[src/rtl/multicycle_control_fsm_if.sv]
// Control bundle between the multicycle sequencer and the RV32I datapath.
// master = the sequencer; slave = the datapath that consumes its enables.
interface multicycle_control_fsm_if #(
    parameter int STATE_W = 4
);
    logic [6:0]         part_of_inst;
    logic               mem_ready;

    logic               PC_write_not_cond;
    logic               PC_write;
    logic               i_or_d;
    logic               mem_read;
    logic               mem_write;
    logic               IR_write;
    logic               reg_write;
    logic [1:0]         mem_to_reg;
    logic               PC_source;
    logic [1:0]         ALU_op;
    logic               ALU_src_a;
    logic [1:0]         ALU_src_b;
    logic               is_ecall;
    logic               illegal_inst;
    logic [STATE_W-1:0] state_out;

    modport master (
        input  part_of_inst,
        input  mem_ready,
        output PC_write_not_cond,
        output PC_write,
        output i_or_d,
        output mem_read,
        output mem_write,
        output IR_write,
        output reg_write,
        output mem_to_reg,
        output PC_source,
        output ALU_op,
        output ALU_src_a,
        output ALU_src_b,
        output is_ecall,
        output illegal_inst,
        output state_out
    );

    modport slave (
        output part_of_inst,
        output mem_ready,
        input  PC_write_not_cond,
        input  PC_write,
        input  i_or_d,
        input  mem_read,
        input  mem_write,
        input  IR_write,
        input  reg_write,
        input  mem_to_reg,
        input  PC_source,
        input  ALU_op,
        input  ALU_src_a,
        input  ALU_src_b,
        input  is_ecall,
        input  illegal_inst,
        input  state_out
    );
endinterface

[src/rtl/multicycle_control_fsm.sv]
// Multicycle RV32I control sequencer: fetch/decode/execute/mem/wb,
// one state per cycle, with wait-state memory handshake and halt policy.
module multicycle_control_fsm #(
    parameter bit MEM_HANDSHAKE = 1'b1,
    parameter bit HALT_STICKY   = 1'b1,
    parameter int STATE_W       = 4
) (
    input  logic                    clk,
    input  logic                    reset,
    multicycle_control_fsm_if.master bus
);

    localparam logic [6:0] OP_LOAD      = 7'b0000011;
    localparam logic [6:0] OP_STORE     = 7'b0100011;
    localparam logic [6:0] OP_ARITH     = 7'b0110011;
    localparam logic [6:0] OP_ARITH_IMM = 7'b0010011;
    localparam logic [6:0] OP_BRANCH    = 7'b1100011;
    localparam logic [6:0] OP_JAL       = 7'b1101111;
    localparam logic [6:0] OP_JALR      = 7'b1100111;
    localparam logic [6:0] OP_ECALL     = 7'b1110011;

    typedef enum logic [3:0] {
        S_FETCH     = 4'd0,
        S_DECODE    = 4'd1,
        S_MEM_ADDR  = 4'd2,
        S_MEM_READ  = 4'd3,
        S_WB        = 4'd4,
        S_MEM_WRITE = 4'd5,
        S_EXEC_R    = 4'd6,
        S_EXEC_I    = 4'd7,
        S_ALU_WB    = 4'd8,
        S_BRANCH    = 4'd9,
        S_JUMP      = 4'd10,
        S_JALR      = 4'd11,
        S_HALT      = 4'd12
    } state_t;

    state_t r_state;
    state_t w_next;
    logic   w_ready;

    // Single-cycle memory builds tie the handshake high.
    assign w_ready = MEM_HANDSHAKE ? bus.mem_ready : 1'b1;

    always_ff @(posedge clk) begin
        if (reset) begin
            r_state <= S_FETCH;
        end else begin
            r_state <= w_next;
        end
    end

    always_comb begin
        w_next = S_FETCH;
        unique case (r_state)
            S_FETCH: begin
                w_next = w_ready ? S_DECODE : S_FETCH;
            end
            S_DECODE: begin
                unique case (bus.part_of_inst)
                    OP_LOAD,
                    OP_STORE:     w_next = S_MEM_ADDR;
                    OP_ARITH:     w_next = S_EXEC_R;
                    OP_ARITH_IMM: w_next = S_EXEC_I;
                    OP_BRANCH:    w_next = S_BRANCH;
                    OP_JAL:       w_next = S_JUMP;
                    OP_JALR:      w_next = S_JALR;
                    OP_ECALL:     w_next = S_HALT;
                    default:      w_next = S_FETCH;
                endcase
            end
            S_MEM_ADDR: begin
                w_next = (bus.part_of_inst == OP_LOAD) ?
                         S_MEM_READ : S_MEM_WRITE;
            end
            S_MEM_READ: begin
                w_next = w_ready ? S_WB : S_MEM_READ;
            end
            S_MEM_WRITE: begin
                w_next = w_ready ? S_FETCH : S_MEM_WRITE;
            end
            S_EXEC_R,
            S_EXEC_I: begin
                w_next = S_ALU_WB;
            end
            S_HALT: begin
                w_next = HALT_STICKY ? S_HALT : S_FETCH;
            end
            default: begin
                w_next = S_FETCH;
            end
        endcase
    end

    always_comb begin
        bus.PC_write_not_cond = 1'b0;
        bus.PC_write          = 1'b0;
        bus.i_or_d            = 1'b0;
        bus.mem_read          = 1'b0;
        bus.mem_write         = 1'b0;
        bus.IR_write          = 1'b0;
        bus.reg_write         = 1'b0;
        bus.mem_to_reg        = 2'b00;
        bus.PC_source         = 1'b0;
        bus.ALU_op            = 2'b00;
        bus.ALU_src_a         = 1'b0;
        bus.ALU_src_b         = 2'b00;
        bus.is_ecall          = 1'b0;
        bus.illegal_inst      = 1'b0;
        unique case (r_state)
            S_FETCH: begin
                // IR and PC only latch on the cycle the fetch completes.
                bus.mem_read  = 1'b1;
                bus.ALU_src_b = 2'b01;
                bus.IR_write  = w_ready;
                bus.PC_write  = w_ready;
            end
            S_DECODE: begin
                bus.ALU_src_b = 2'b10;
                unique case (bus.part_of_inst)
                    OP_LOAD, OP_STORE, OP_ARITH, OP_ARITH_IMM,
                    OP_BRANCH, OP_JAL, OP_JALR, OP_ECALL: begin
                        bus.illegal_inst = 1'b0;
                    end
                    default: begin
                        bus.illegal_inst = 1'b1;
                    end
                endcase
            end
            S_MEM_ADDR: begin
                bus.ALU_src_a = 1'b1;
                bus.ALU_src_b = 2'b10;
            end
            S_MEM_READ: begin
                bus.mem_read = 1'b1;
                bus.i_or_d   = 1'b1;
            end
            S_WB: begin
                bus.reg_write  = 1'b1;
                bus.mem_to_reg = 2'b01;
            end
            S_MEM_WRITE: begin
                bus.mem_write = 1'b1;
                bus.i_or_d    = 1'b1;
            end
            S_EXEC_R: begin
                bus.ALU_src_a = 1'b1;
                bus.ALU_src_b = 2'b00;
                bus.ALU_op    = 2'b10;
            end
            S_EXEC_I: begin
                bus.ALU_src_a = 1'b1;
                bus.ALU_src_b = 2'b10;
                bus.ALU_op    = 2'b10;
            end
            S_ALU_WB: begin
                bus.reg_write  = 1'b1;
                bus.mem_to_reg = 2'b00;
            end
            S_BRANCH: begin
                bus.ALU_src_a         = 1'b1;
                bus.ALU_src_b         = 2'b00;
                bus.ALU_op            = 2'b01;
                bus.PC_write_not_cond = 1'b1;
                bus.PC_source         = 1'b1;
            end
            S_JUMP: begin
                bus.PC_write   = 1'b1;
                bus.PC_source  = 1'b1;
                bus.reg_write  = 1'b1;
                bus.mem_to_reg = 2'b10;
            end
            S_JALR: begin
                // Link value is the pre-update PC, already PC+4.
                bus.ALU_src_a  = 1'b1;
                bus.ALU_src_b  = 2'b10;
                bus.PC_write   = 1'b1;
                bus.PC_source  = 1'b0;
                bus.reg_write  = 1'b1;
                bus.mem_to_reg = 2'b10;
            end
            S_HALT: begin
                bus.is_ecall = 1'b1;
            end
            default: begin
                bus.is_ecall = 1'b0;
            end
        endcase
    end

    assign bus.state_out = STATE_W'(r_state);

endmodule

[src/flat_wrapper.sv]
// flat-port wrapper written by rule: the top's interface ports become plain ports
module multicycle_control_fsm_flat 
#(
    parameter bit MEM_HANDSHAKE = 1'b1,
    parameter bit HALT_STICKY   = 1'b1,
    parameter int STATE_W       = 4
)
  (clk, reset, bus_part_of_inst, bus_mem_ready, bus_PC_write_not_cond, bus_PC_write, bus_i_or_d, bus_mem_read, bus_mem_write, bus_IR_write, bus_reg_write, bus_mem_to_reg, bus_PC_source, bus_ALU_op, bus_ALU_src_a, bus_ALU_src_b, bus_is_ecall, bus_illegal_inst, bus_state_out);
  multicycle_control_fsm_if #(.STATE_W(STATE_W)) bus_i ();
  input  logic clk;
  input  logic reset;
  input wire logic [$bits(bus_i.part_of_inst)-1:0] bus_part_of_inst;
  input wire logic [$bits(bus_i.mem_ready)-1:0] bus_mem_ready;
  output wire logic [$bits(bus_i.PC_write_not_cond)-1:0] bus_PC_write_not_cond;
  output wire logic [$bits(bus_i.PC_write)-1:0] bus_PC_write;
  output wire logic [$bits(bus_i.i_or_d)-1:0] bus_i_or_d;
  output wire logic [$bits(bus_i.mem_read)-1:0] bus_mem_read;
  output wire logic [$bits(bus_i.mem_write)-1:0] bus_mem_write;
  output wire logic [$bits(bus_i.IR_write)-1:0] bus_IR_write;
  output wire logic [$bits(bus_i.reg_write)-1:0] bus_reg_write;
  output wire logic [$bits(bus_i.mem_to_reg)-1:0] bus_mem_to_reg;
  output wire logic [$bits(bus_i.PC_source)-1:0] bus_PC_source;
  output wire logic [$bits(bus_i.ALU_op)-1:0] bus_ALU_op;
  output wire logic [$bits(bus_i.ALU_src_a)-1:0] bus_ALU_src_a;
  output wire logic [$bits(bus_i.ALU_src_b)-1:0] bus_ALU_src_b;
  output wire logic [$bits(bus_i.is_ecall)-1:0] bus_is_ecall;
  output wire logic [$bits(bus_i.illegal_inst)-1:0] bus_illegal_inst;
  output wire logic [$bits(bus_i.state_out)-1:0] bus_state_out;
  assign bus_i.part_of_inst = bus_part_of_inst;
  assign bus_i.mem_ready = bus_mem_ready;
  assign bus_PC_write_not_cond = bus_i.PC_write_not_cond;
  assign bus_PC_write = bus_i.PC_write;
  assign bus_i_or_d = bus_i.i_or_d;
  assign bus_mem_read = bus_i.mem_read;
  assign bus_mem_write = bus_i.mem_write;
  assign bus_IR_write = bus_i.IR_write;
  assign bus_reg_write = bus_i.reg_write;
  assign bus_mem_to_reg = bus_i.mem_to_reg;
  assign bus_PC_source = bus_i.PC_source;
  assign bus_ALU_op = bus_i.ALU_op;
  assign bus_ALU_src_a = bus_i.ALU_src_a;
  assign bus_ALU_src_b = bus_i.ALU_src_b;
  assign bus_is_ecall = bus_i.is_ecall;
  assign bus_illegal_inst = bus_i.illegal_inst;
  assign bus_state_out = bus_i.state_out;
  multicycle_control_fsm #(.MEM_HANDSHAKE(MEM_HANDSHAKE), .HALT_STICKY(HALT_STICKY), .STATE_W(STATE_W)) u_core (.clk(clk), .reset(reset), .bus(bus_i));
endmodule
[config.mk]
export PLATFORM = ihp-sg13g2
export DESIGN_NAME = multicycle_control_fsm_flat
export DESIGN_NICKNAME = d
export VERILOG_FILES = /design/src/rtl/multicycle_control_fsm_if.sv /design/src/rtl/multicycle_control_fsm.sv /design/src/flat_wrapper.sv
export SDC_FILE = /design/constraint.sdc
export NUM_CORES = 1
export LEC_CHECK = 0
export BUFFER_PORTS_ARGS = -buffer_cell sg13g2_buf_4
export CAP_MARGIN = 30
export CELL_PAD_IN_SITES_DETAIL_PLACEMENT = 1
export CELL_PAD_IN_SITES_GLOBAL_PLACEMENT = 1
export CORE_AREA = 18 18 81 84
export CTS_CLUSTER_SIZE = 5
export DETAILED_ROUTE_END_ITERATION = 16
export DIE_AREA = 0 0 99 102
export PLACE_DENSITY_LB_ADDON = 0.1
export SLEW_MARGIN = 10
export SYNTH_ARGS = -nofsm -noshare
export SYNTH_HDL_FRONTEND = slang
export SYNTH_SLANG_ARGS = --single-unit
[constraint.sdc]
create_clock -name clk -period 0.9 [get_ports clk]
set_input_delay 0.09 -clock clk [delete_from_list [all_inputs] [get_ports clk]]
set_output_delay 0.09 -clock clk [all_outputs]
set_load 0.01 [all_outputs]
# Word level (Yosys, flattened, before mapping)
# Index checks and enable logic that the tools add are counted.
[op_classes] n_reduce_logical=11 n_eq_ne=20 muxes=21
[op_table] cell="$pmux W4 S7" count=2
[op_table] cell="$eq A7 B7 Y1 const B" count=4
[op_table] cell="$eq A4 B4 Y1 const B" count=5
[op_table] cell="$eq A4 B3 Y1 const B" count=4
[op_table] cell="$eq A7 B6 Y1 const B" count=2
[op_table] cell="$mux W1" count=12
[op_table] cell="$pmux W2 S2" count=3
[op_table] cell="$reduce_or A2 Y1" count=6
[op_table] cell="$mux W3" count=3
[op_table] cell="$eq A4 B2 Y1 const B" count=2
[op_table] cell="$reduce_or A4 Y1" count=2
[op_table] cell="$reduce_or A8 Y1" count=1
[op_table] cell="$eq A7 B2 Y1 const B" count=1
[op_table] cell="$eq A7 B5 Y1 const B" count=1
[op_table] cell="$reduce_or A5 Y1" count=1
[op_table] cell="$eq A4 B1 Y1 const B" count=1
[op_table] cell="$logic_not A4 Y1" count=1
[op_table] cell="$pmux W1 S2" count=1
[word_totals] out_inout_bits=21 inputBits=10 register_bits=4 word_cells=53

# Logic depth before layout (Yosys ltp)
# Gate-level depths: netlist of the first run.
[depth] depth_word=4 mapped_depth=5 mapped_depth_nobuf=4

# Worst setup path after synthesis of the first run
# No wires, ideal clock.
[synth_timing] path_type="register to output" from="register u_core.r_state[2], in the netlist u_core.bus.state_out[2]" to="output bus_PC_write" path_slack_ns=-0.042 t_arrival_ns=0.852 stages_incl_launch_ff=6 n_path_buf=1 required_ns=0.810 cell_sequence="dfrbpq_1 -> buf_1 -> nor4_1 -> and2_1 -> nor2b_1 -> inv_1"
[synth_between] elab_chain_cells=3 elab_cells_between_ends=5 classes_between="eq/ne: 2; mux: 1; reduce/logical: 2"
[synth_lines] item="start: declaration" line="multicycle_control_fsm.sv:38" text="state_t r_state;"
[synth_lines] item="start signal: assignment" line="multicycle_control_fsm.sv:49" text="r_state <= w_next;"
[synth_lines] item="$eq A4 B4 Y1" line="multicycle_control_fsm.sv:110" text="unique case (r_state)"
[synth_lines] item="$reduce_or A2 Y1 (no line)"
[synth_lines] item="$pmux W1 S2 (*)" line="multicycle_control_fsm.sv:110"
[synth_lines] item="end: declaration" line="flat_wrapper.sv:15" text="output wire logic [$bits(bus_i.PC_write)-1:0] bus_PC_write;"
# Every way passes the cells marked *; elsewhere a longest branch is shown, timed or not.

# Worst setup path after layout of the first run
[layout_timing] from="register u_core.r_state[1], in the netlist u_core.bus.state_out[1]" to="output bus_illegal_inst"
[layout_between] elab_chain_cells=2
[layout_lines] item="$eq A4 B1 Y1" line="multicycle_control_fsm.sv:110"
[layout_lines] item="$mux W1" line="multicycle_control_fsm.sv:110"
[layout_lines] item="end: declaration" line="flat_wrapper.sv:27" text="output wire logic [$bits(bus_i.illegal_inst)-1:0] bus_illegal_inst;"
# No other way between the ends.

==> impl_metrics.tcl, run 1 <==
set metrics [dict create \
    status "finished, violations left" \
    violations "setup timing" \
    routed_wl_mm 3.66 \
    worstHoldStart "bus_part_of_inst[4]" \
    grt.total_usage 0.0502 \
    r2r_start "u_core.bus.state_out[1]$_SDFF_PP0_" \
    drv_cap 0 \
    clk_pin_slew_worst_paths_ps 30 \
    layout_commonest_cell "buf_4" \
    port_buffers 30 \
    setup_tns_ps -558 \
    yosys_warnings 1 \
    rr_worst_depth 5 \
    leakage_nw 132 \
    whs_endpoint "u_core.bus.state_out[2]$_SDFF_PP0_" \
    yosysTopAreaCell "dfrbpq_1" \
    cp_cell_sequence "nand2b_2 -> buf_2 -> nor4_2 -> buf_4" \
    start_kind "register" \
    fp-row-count 17 \
    h-tree-depth 1 \
    ys_seq_area_frac 0.203 \
    cts_made_buffers 3 \
    antenna_found_initial 0 \
    insertion_delay_ps 140 \
    worstReg2RegEnd "u_core.bus.state_out[0]$_SDFF_PP0_" \
    report.final.slew_viol_count 0 \
    switchingPower_w 0.000115 \
    pwr-share-seq 0.476 \
    seq_area_um2 203 \
    p_int_w 0.000409 \
    slowest_stage "dfrbpq_2" \
    slowest_delay_ps 210 \
    drc 0 \
    route.antenna.remaining_nets 0 \
    multi_input_area_um2 758 \
    gp_congestion 0.474 \
    fin_nets 163 \
    worst_ep_required_time_ps 810 \
    synth_cell_types 24 \
    period_needed_ps 1000 \
    path_class "reg2out" \
    cts_hold_buf 0 \
    drive_above_1_share 0.470 \
    r2r_setup_slack_ps -40 \
    cp_max_fo 6 \
    hold_depth 3 \
    n_tap_cell 0 \
    rsz0062_at_grt "true" \
    cts_tree "done" \
    global_route.overflow_total 0 \
    synth_mux_area_frac 0.0188 \
    grt_start_max_net_pins 8 \
    power.share.switching 0.220 \
    end_kind "output pin" \
    setup_violations 15 \
    syn_avg_cell_area_um2 11.3 \
    grt_pass1_wl_mm 5.64 \
    crit_arrival_ps 910 \
    max_freq_mhz 998 \
    cp_top_family "simple AND/OR/NAND/NOR gates" \
    via_count 809 \
    die_w_um 99 \
    setup_ws_ps -102 \
    synth_comb_area_leader "simple AND/OR/NAND/NOR gates" \
    root_buffer "buf_2" \
    grt_pass1_vias 887 \
    synthSimpleGateAreaFrac 0.495 \
    yosysTopAreaCellShare 0.203 \
    maxSlewHeadroom 0.925 \
    hold_viol 0 \
    wl_per_cell_um 24.2 \
    final_util 0.490 \
    final_cell_area_um2 1960 \
    synthTopCellsByArea "dfrbpq_1, nor2_1, nor2b_1" \
    fin_crit_sh 1.11 \
    antennaDiodeCount 0 \
    p_per_area_nw_per_um2 267 \
    ir_drop_uv 4730 \
    synth_seq_cells 4 \
    dr.pass1.iters 4 \
    syn_area_um2 963 \
    cp_num_buf_inv 2 \
    syn_inst 85 \
    drtIter0Drc 34 \
    fillerInstances 308 \
    coreArea_um2 4010 \
    cts_sinks 4 \
    viasPerCell 5.36 \
    synth_compound_area_frac 0.186 \
    cts_buffer_depth 2 \
    power_frac_comb 0.318 \
    area_delta_synth_final_pct 104 \
    worst_pin_slew_ps 189 \
    dp_hpwl_mm 2.74 \
    dieArea_um2 10100 \
    placed_cell_area_um2 1520 \
    mostFrequentLayoutCells "buf_4, buf_1, buf_8" \
    largest_reg_flops 4 \
    hold_slack_ps 146 \
    synth_xor_area_frac 0 \
    num_io_pins 31 \
    die_y_um 102 \
    fanout_violations 0 \
    power.share.clock 0.206 \
    fin_skew_ps 1.47 \
    start_util 0.240 \
    worstHoldPathType "in2reg" \
    dp_slack_ps -60.5 \
]
kinds of logic (layout without fill, tap and decap cells):
kind of cell | count (synthesis) | after routing
flip-flops | 4 | 4
multiplexers | 1 | 1
other | 1 | 4
AND/OR/NAND/NOR | 51 | 51
buffers and inverters | 10 | 73
AO/OA/AOI/OAI | 18 | 18
through the flow:
| step | total power, W | instances |
|---|---|---|
| 2_1_floorplan | 0.000302 | 88 |
| 3_3_place_gp | 0.000373 | 130 |
| 3_5_place_dp | 0.000376 | 130 |
| 4_1_cts | 0.000496 | 143 |
| 5_1_grt | 0.000548 | 151 |
| 6_report | 0.000524 | 151 |
per-layer routing:
| metal | wire (um) | vias to the layer above | GRT usage | part of all wire |
|---|---|---|---|---|
| Metal5 | 0 | - | 0 | 0 |
| Metal4 | 28 | 0 | 0 | 0.0077 |
| Metal2 | 2270 | 376 | 0.139 | 0.62 |
| Metal1 | - | 427 | - | - |
| Metal3 | 1360 | 6 | 0.0687 | 0.37 |
power by group through the flow:
stage	clock, W	combinational, W	sequential, W
6_report	0.000108	0.000167	0.000250
5_1_grt	0.000119	0.000179	0.000250
4_1_cts	0.000111	0.000137	0.000249
3_5_place_dp	0	0.000126	0.000250
3_3_place_gp	0	0.000123	0.000250
2_1_floorplan	0	0.0000528	0.000249
cell usage after synthesis:
library cell,number
a221oi_1,2
nand2b_1,6
a21o_1,1
nor4_1,4
dfrbpq_1,4
and3_1,2
nor3_1,5
buf_1,2
or2_1,1
buf_4,3
nor2_1,11
inv_1,5
and2_1,3
or4_1,1
nor2b_1,8
o21ai_1,8
nand2_1,2
tiehi,1
a22oi_1,1
mux2_1,1
a21oi_1,6
nand3_1,2
or2_2,2
nand3b_1,4
final cells by class:
cell class | instances | share of cell area
Clock buffer | 3 | 0.0139
Inverter | 5 | 0.0148
Multi-Input combinational cell | 70 | 0.386
Sequential cell | 4 | 0.104
Tie cell | 4 | 0.0148
Timing Repair Buffer | 65 | 0.467
worst max-delay path by stage:
| stage | from | endpoint | slack [ps] | depth (start not counted) |
|---|---|---|---|---|
| floorplan | u_core.bus.state_out[0]$_SDFF_PP0_ | u_core.bus.state_out[2]$_SDFF_PP0_ | 20 | 5 |
| global placement | u_core.bus.state_out[3]$_SDFF_PP0_ | u_core.bus.state_out[2]$_SDFF_PP0_ | -70 | 4 |
| detailed placement | u_core.bus.state_out[3]$_SDFF_PP0_ | u_core.bus.state_out[3]$_SDFF_PP0_ | -60 | 4 |
| CTS | u_core.bus.state_out[1]$_SDFF_PP0_ | bus_illegal_inst | -70 | 4 |
| global route | u_core.bus.state_out[1]$_SDFF_PP0_ | bus_PC_write | -150 | 6 |
| finish | u_core.bus.state_out[1]$_SDFF_PP0_ | bus_illegal_inst | -100 | 4 |
what timing repair did:
| action | 4_1_cts | 5_1_grt |
|---|---|---|
| pin swaps | 5 | 9 |
| gates resized for setup | 26 | 18 |
| setup buffers | 10 | 9 |
| endpoints found under the setup margin | 20 | 21 |
worst register-to-register path: stages (launching register included):
cell and delay, ps:
dfrbpq_2 210, nand2b_2 170, buf_1 130, nor3_2 110, a221oi_1 110, nor2_1 80
Note: power is estimated with default switching activity, not from simulation.
==> inputs of run 2 (changes only) <==
- CELL_PAD_IN_SITES_DETAIL_PLACEMENT: 1 -> 0
- CELL_PAD_IN_SITES_GLOBAL_PLACEMENT: 1 -> 2
- CORE_AREA: 18 18 81 84 -> unset
- CORE_UTILIZATION: unset -> 25
- DIE_AREA: 0 0 99 102 -> unset
==> run 2 against run 1 <==
The flow still finishes with violations (setup timing). Worst setup slack better by 46 ps. Clock power is 5% higher. Sequential share of layout area is 1.3 points higher. Hold slack better by 20 ps. Die area is 6.7% lower. Highest routed layer unchanged. Cell area is 11% lower. Non-clock buffer count is 6 lower. Register-to-register slack better by 40 ps.
==> impl_metrics.tcl, run 2 (same netlist as run 1, synthesis figures left out) <==
set metrics [dict create \
    rsz0062_at_grt "true" \
    grt_pass1_wl_mm 4.66 \
    layout_commonest_cell "buf_4" \
    drt-metal2-wl_mm 1.69 \
    gp_congestion 0.493 \
    cp_num_buf_inv 3 \
    die_y_um 97.1 \
    clk_pin_slew_worst_paths_ps 40 \
    cp_top_family "simple AND/OR/NAND/NOR gates" \
    final_util 0.470 \
    via_count 727 \
    ir_drop_uv 4390 \
    drc 0 \
    end_kind "output pin" \
    route.antenna.remaining_nets 0 \
    grt.total_usage 0.0442 \
    cp_cell_sequence "buf_2 -> inv_2 -> nor3_1 -> nor2_1 -> or2_1 -> buf_4" \
    cts_made_buffers 3 \
    path_class "reg2out" \
    power.share.clock 0.225 \
    placed_cell_area_um2 1520 \
    die_w_um 97.1 \
    coreArea_um2 3720 \
    fp-row-count 16 \
    dp_hpwl_mm 2.39 \
    setup_ws_ps -56.2 \
    root_buffer "buf_2" \
    cts_tree "done" \
    port_buffers 30 \
    num_io_pins 31 \
    wl_per_cell_um 20.2 \
    dieArea_um2 9420 \
    area_delta_synth_final_pct 81.4 \
    grt_start_max_net_pins 9 \
    antennaDiodeCount 0 \
    fanout_violations 0 \
    final_cell_area_um2 1750 \
    status "finished, violations left" \
    p_int_w 0.000392 \
    dr.pass1.iters 4 \
    metal3_length_mm 1.24 \
    h-tree-depth 1 \
    slowest_delay_ps 200 \
    slowest_stage "dfrbpq_2" \
    layout.cells.non_filler 145 \
    dp_cells 128 \
    power_frac_comb 0.279 \
    power.share.switching 0.216 \
    fin_nets 157 \
    pwr-share-seq 0.496 \
    max_freq_mhz 1050 \
    grt_pass1_vias 785 \
    switchingPower_w 0.000108 \
    global_route.overflow_total 0 \
    largest_reg_flops 4 \
    hold_viol 0 \
    route.metal4.wl_um 5 \
    start_util 0.259 \
    crit_arrival_ps 870 \
    setup_violations 8 \
    setup_tns_ps -185 \
    worst_ep_required_time_ps 810 \
    dp_slack_ps -14.0 \
    maxSlewHeadroom 0.917 \
    start_kind "register" \
    drive_above_1_share 0.428 \
    p_per_area_nw_per_um2 287 \
    routed_wl_mm 2.94 \
    violations "setup timing" \
    period_needed_ps 956 \
    leakage_nw 133 \
    insertion_delay_ps 140 \
    report.final.slew_viol_count 0 \
    viasPerCell 5.01 \
    drtIter0Drc 66 \
    cts_sinks 4 \
    worstHoldPathType "in2reg" \
    fin_skew_ps 6.82 \
    n_tap_cell 0 \
    cts_buffer_depth 2 \
    antenna_found_initial 0 \
    cts_hold_buf 0 \
    mostFrequentLayoutCells "buf_4, buf_1, buf_2" \
    cp_max_fo 5 \
    fillerInstances 250 \
    worst_pin_slew_ps 207 \
    fin_crit_sh 1.06 \
    drv_cap 0 \
]
## run 2: changes by cell type in the layout (fill, tap and decap cells not counted), moves of 2 or more
| cell | before | now |
|---|---|---|
| buf_1 | 21 | 18 |
| nand2b_2 | 3 | 1 |
| buf_4 | 23 | 28 |
| buf_2 | 9 | 11 |
| nand2b_1 | 3 | 5 |
| buf_8 | 14 | 5 |
## run 2: cell type report
| cell class | instances | area (um^2) | area share |
|---|---|---|---|
| Clock buffer | 3 | 27.2 | 0.0156 |
| Multi-Input combinational cell | 70 | 731 | 0.418 |
| Tie cell | 4 | 29.0 | 0.0166 |
| Inverter | 5 | 29.0 | 0.0166 |
| Timing Repair Buffer | 59 | 728 | 0.416 |
| Sequential cell | 4 | 203 | 0.116 |
## run 2: per-layer routing
layer   part of all wire  track usage
Metal4            0.0017            0
Metal5                 0            0
Metal3              0.42       0.0651
Metal2              0.58        0.119
## run 2: path summary, 6_finish.rpt
| path | from | to | slack (ps) | depth (start not counted) |
|---|---|---|---|---|
| worst max register to register | u_core.bus.state_out[1]$_SDFF_PP0_ | u_core.bus.state_out[0]$_SDFF_PP0_ | 0 | 5 |
| worst min-delay path | bus_part_of_inst[4] | u_core.bus.state_out[2]$_SDFF_PP0_ | 170 | 3 |
| worst max-delay path | u_core.bus.state_out[1]$_SDFF_PP0_ | bus_ALU_src_b[1] | -60 | 6 |
| worst min register to register | u_core.bus.state_out[3]$_SDFF_PP0_ | u_core.bus.state_out[3]$_SDFF_PP0_ | 520 | 3 |
## run 2: repair_timing
action	CTS	global route
pin swaps	7	3
gates cloned	0	0
setup buffers	9	5
resized for setup	17	6
setup endpoints to repair	18	20
endpoints found under the hold margin	0	0
## run 2: worst reg2reg max path: stages (launching register included)
cell and delay (ps):
dfrbpq_2 200, nand2b_1 140, buf_1 110, nor3_1 110, a221oi_1 130, nor2_1 80
## run 2: metrics by stage
step	hold slack, ps	total power [W]
2_1_floorplan	197	0.000302
3_3_place_gp	292	0.000373
3_5_place_dp	310	0.000373
4_1_cts	173	0.000492
5_1_grt	177	0.000524
6_report	165	0.000501
## run 2: power groups by stage
| stage | clock network [W] | logic [W] | registers (W) |
|---|---|---|---|
| floorplan | 0 | 0.0000528 | 0.000249 |
| global placement | 0 | 0.000124 | 0.000250 |
| detailed placement | 0 | 0.000124 | 0.000250 |
| CTS | 0.000106 | 0.000137 | 0.000249 |
| global route | 0.000121 | 0.000153 | 0.000249 |
| finish | 0.000113 | 0.000140 | 0.000248 |
==> inputs of run 3 (changes only) <==
- BUFFER_PORTS_ARGS: -buffer_cell sg13g2_buf_4 -> -buffer_cell sg13g2_buf_2
- CAP_MARGIN: 30 -> 40
- SKIP_LAST_GASP: unset -> 1
==> run 3 against run 2 <==
Sequential power about the same. Global-route usage up 0.20 points. First-iteration DRC count fell by 32%. Critical endpoint is now bus_PC_write. Via count up 4.1%. The run still ends with setup timing unresolved. Clock power increased by 4%. Sequential cell count unchanged. Clock-buffer cell count is the same. Clock skew shrank 1.6 ps. Fmax down 0.20%. Critical path type unchanged. Largest cell class unchanged. Worst setup slack worse by 1.9 ps.
==> impl_metrics.tcl, run 3 (same netlist as run 1, synthesis figures left out) <==
set metrics [dict create \
    cts_tree "done" \
    dieArea_um2 9420 \
    multi_input_area_um2 778 \
    switchingPower_w 0.000115 \
    grt.total_usage 0.0463 \
    fin_nets 166 \
    insertion_delay_ps 150 \
    worstHoldPathType "in2reg" \
    grt_pass1_vias 776 \
    pwr-share-seq 0.499 \
    fp-row-count 16 \
    hold_slack_ps 149 \
    p_int_w 0.000384 \
    drv_cap 0 \
    dr.pass1.iters 4 \
    wl_per_cell_um 20.4 \
    global_route.overflow_total 0 \
    worst_ep_required_time_ps 810 \
    cp_top_family "simple AND/OR/NAND/NOR gates" \
    via_count 757 \
    viasPerCell 4.92 \
    cp_num_buf_inv 3 \
    leakage_nw 131 \
    cp_cell_sequence "buf_8 -> nor4_2 -> and2_1 -> nor2b_2 -> inv_1 -> buf_2" \
    fin_skew_ps 5.18 \
    cts_buffer_depth 2 \
    slowest_stage "dfrbpq_2" \
    p_per_area_nw_per_um2 282 \
    drive_above_1_share 0.494 \
    cts_hold_buf 0 \
    top_layer "Metal4" \
    num_io_pins 31 \
    area_delta_synth_final_pct 84.2 \
    route.antenna.remaining_nets 0 \
    seq_area_um2 203 \
    grt_start_max_net_pins 8 \
    start_kind "register" \
    metal3_length_mm 1.23 \
    maxSlewHeadroom 0.918 \
    dp_hpwl_mm 2.39 \
    cp_max_fo 5 \
    violations "setup timing" \
    power.share.switching 0.231 \
    ir_drop_uv 3200 \
    layout_commonest_cell "buf_2" \
    drt-metal2-wl_mm 1.91 \
    power_frac_comb 0.265 \
    max_freq_mhz 1040 \
    cts_sinks 4 \
    setup_ws_ps -58.1 \
    mostFrequentLayoutCells "buf_2, buf_1, buf_8" \
    antennaDiodeCount 0 \
    route.metal4.wl_um 4 \
    slowest_delay_ps 200 \
    grt_pass1_wl_mm 4.74 \
    setup_violations 13 \
    drc 0 \
    rsz0062_at_grt "true" \
    root_buffer "buf_2" \
    report.final.slew_viol_count 0 \
    cts_made_buffers 3 \
    status "finished, violations left" \
    start_util 0.259 \
    power.share.clock 0.236 \
    final_cell_area_um2 1770 \
    period_needed_ps 958 \
    drtIter0Drc 45 \
    fanout_violations 0 \
    crit_arrival_ps 870 \
    hold_viol 0 \
    dp_slack_ps -11.9 \
    die_y_um 97.1 \
    fillerInstances 249 \
    die_w_um 97.1 \
    n_tap_cell 0 \
    fin_crit_sh 1.06 \
    largest_reg_flops 4 \
    port_buffers 30 \
    end_kind "output pin" \
    path_class "reg2out" \
    clk_pin_slew_worst_paths_ps 40 \
    worst_pin_slew_ps 205 \
    antenna_found_initial 0 \
    coreArea_um2 3720 \
    routed_wl_mm 3.14 \
    gp_congestion 0.488 \
    placed_cell_area_um2 1330 \
    h-tree-depth 1 \
]
run 3: path summary, 6_finish.rpt:
kind,startpoint,to,slack (ps),depth (start not counted)
hold / removal,bus_part_of_inst[4],u_core.bus.state_out[2]$_SDFF_PP0_,150,3
setup / recovery,u_core.bus.state_out[2]$_SDFF_PP0_,bus_PC_write,-60,6
hold reg to reg,u_core.bus.state_out[3]$_SDFF_PP0_,u_core.bus.state_out[0]$_SDFF_PP0_,560,5
setup reg to reg,u_core.bus.state_out[3]$_SDFF_PP0_,u_core.bus.state_out[3]$_SDFF_PP0_,10,7
run 3: power groups by stage:
stage / Clock (W) / Combinational (W) / Sequential (W)
after detailed placement: 0 / 0.000103 / 0.000249
final: 0.000118 / 0.000132 / 0.000250
after CTS: 0.000117 / 0.000117 / 0.000249
after floorplan: 0 / 0.0000528 / 0.000249
after global routing: 0.000126 / 0.000145 / 0.000250
after global placement: 0 / 0.000103 / 0.000249
run 3: tightest hold or removal path, cell delays in order:
cell and delay, ps:
buf_2 80, nand3_1 40, a21oi_1 50
run 3: stage by stage:
stage	cells	power, W	utilization	setup TNS (ps)
floorplan	88	0.000302	-	0
global placement	129	0.000352	0.358	-37.5
detailed placement	129	0.000352	0.358	-11.9
CTS	144	0.000482	0.420	-91.1
global route	154	0.000522	0.478	-1380
finish	154	0.000500	0.478	-366
run 3: layout make-up:
class | count | share of cell area
Inverter | 5 | 0.0153
Multi-Input combinational cell | 70 | 0.439
Sequential cell | 4 | 0.115
Tie cell | 4 | 0.0164
Timing Repair Buffer | 68 | 0.400
Clock buffer | 3 | 0.0153
run 3: metal layers:
metal | track usage | up-vias
Metal2 | 0.136 | 322
Metal1 | - | 433
Metal4 | 0 | 0
Metal3 | 0.0600 | 2
Metal5 | 0 | -
run 3: repair_timing:
item / CTS / global route
pin swaps: 5 / 16
gates cloned: 0 / 0
endpoints found under the setup margin: 18 / 20
setup buffers: 12 / 13
resized for setup: 21 / 29
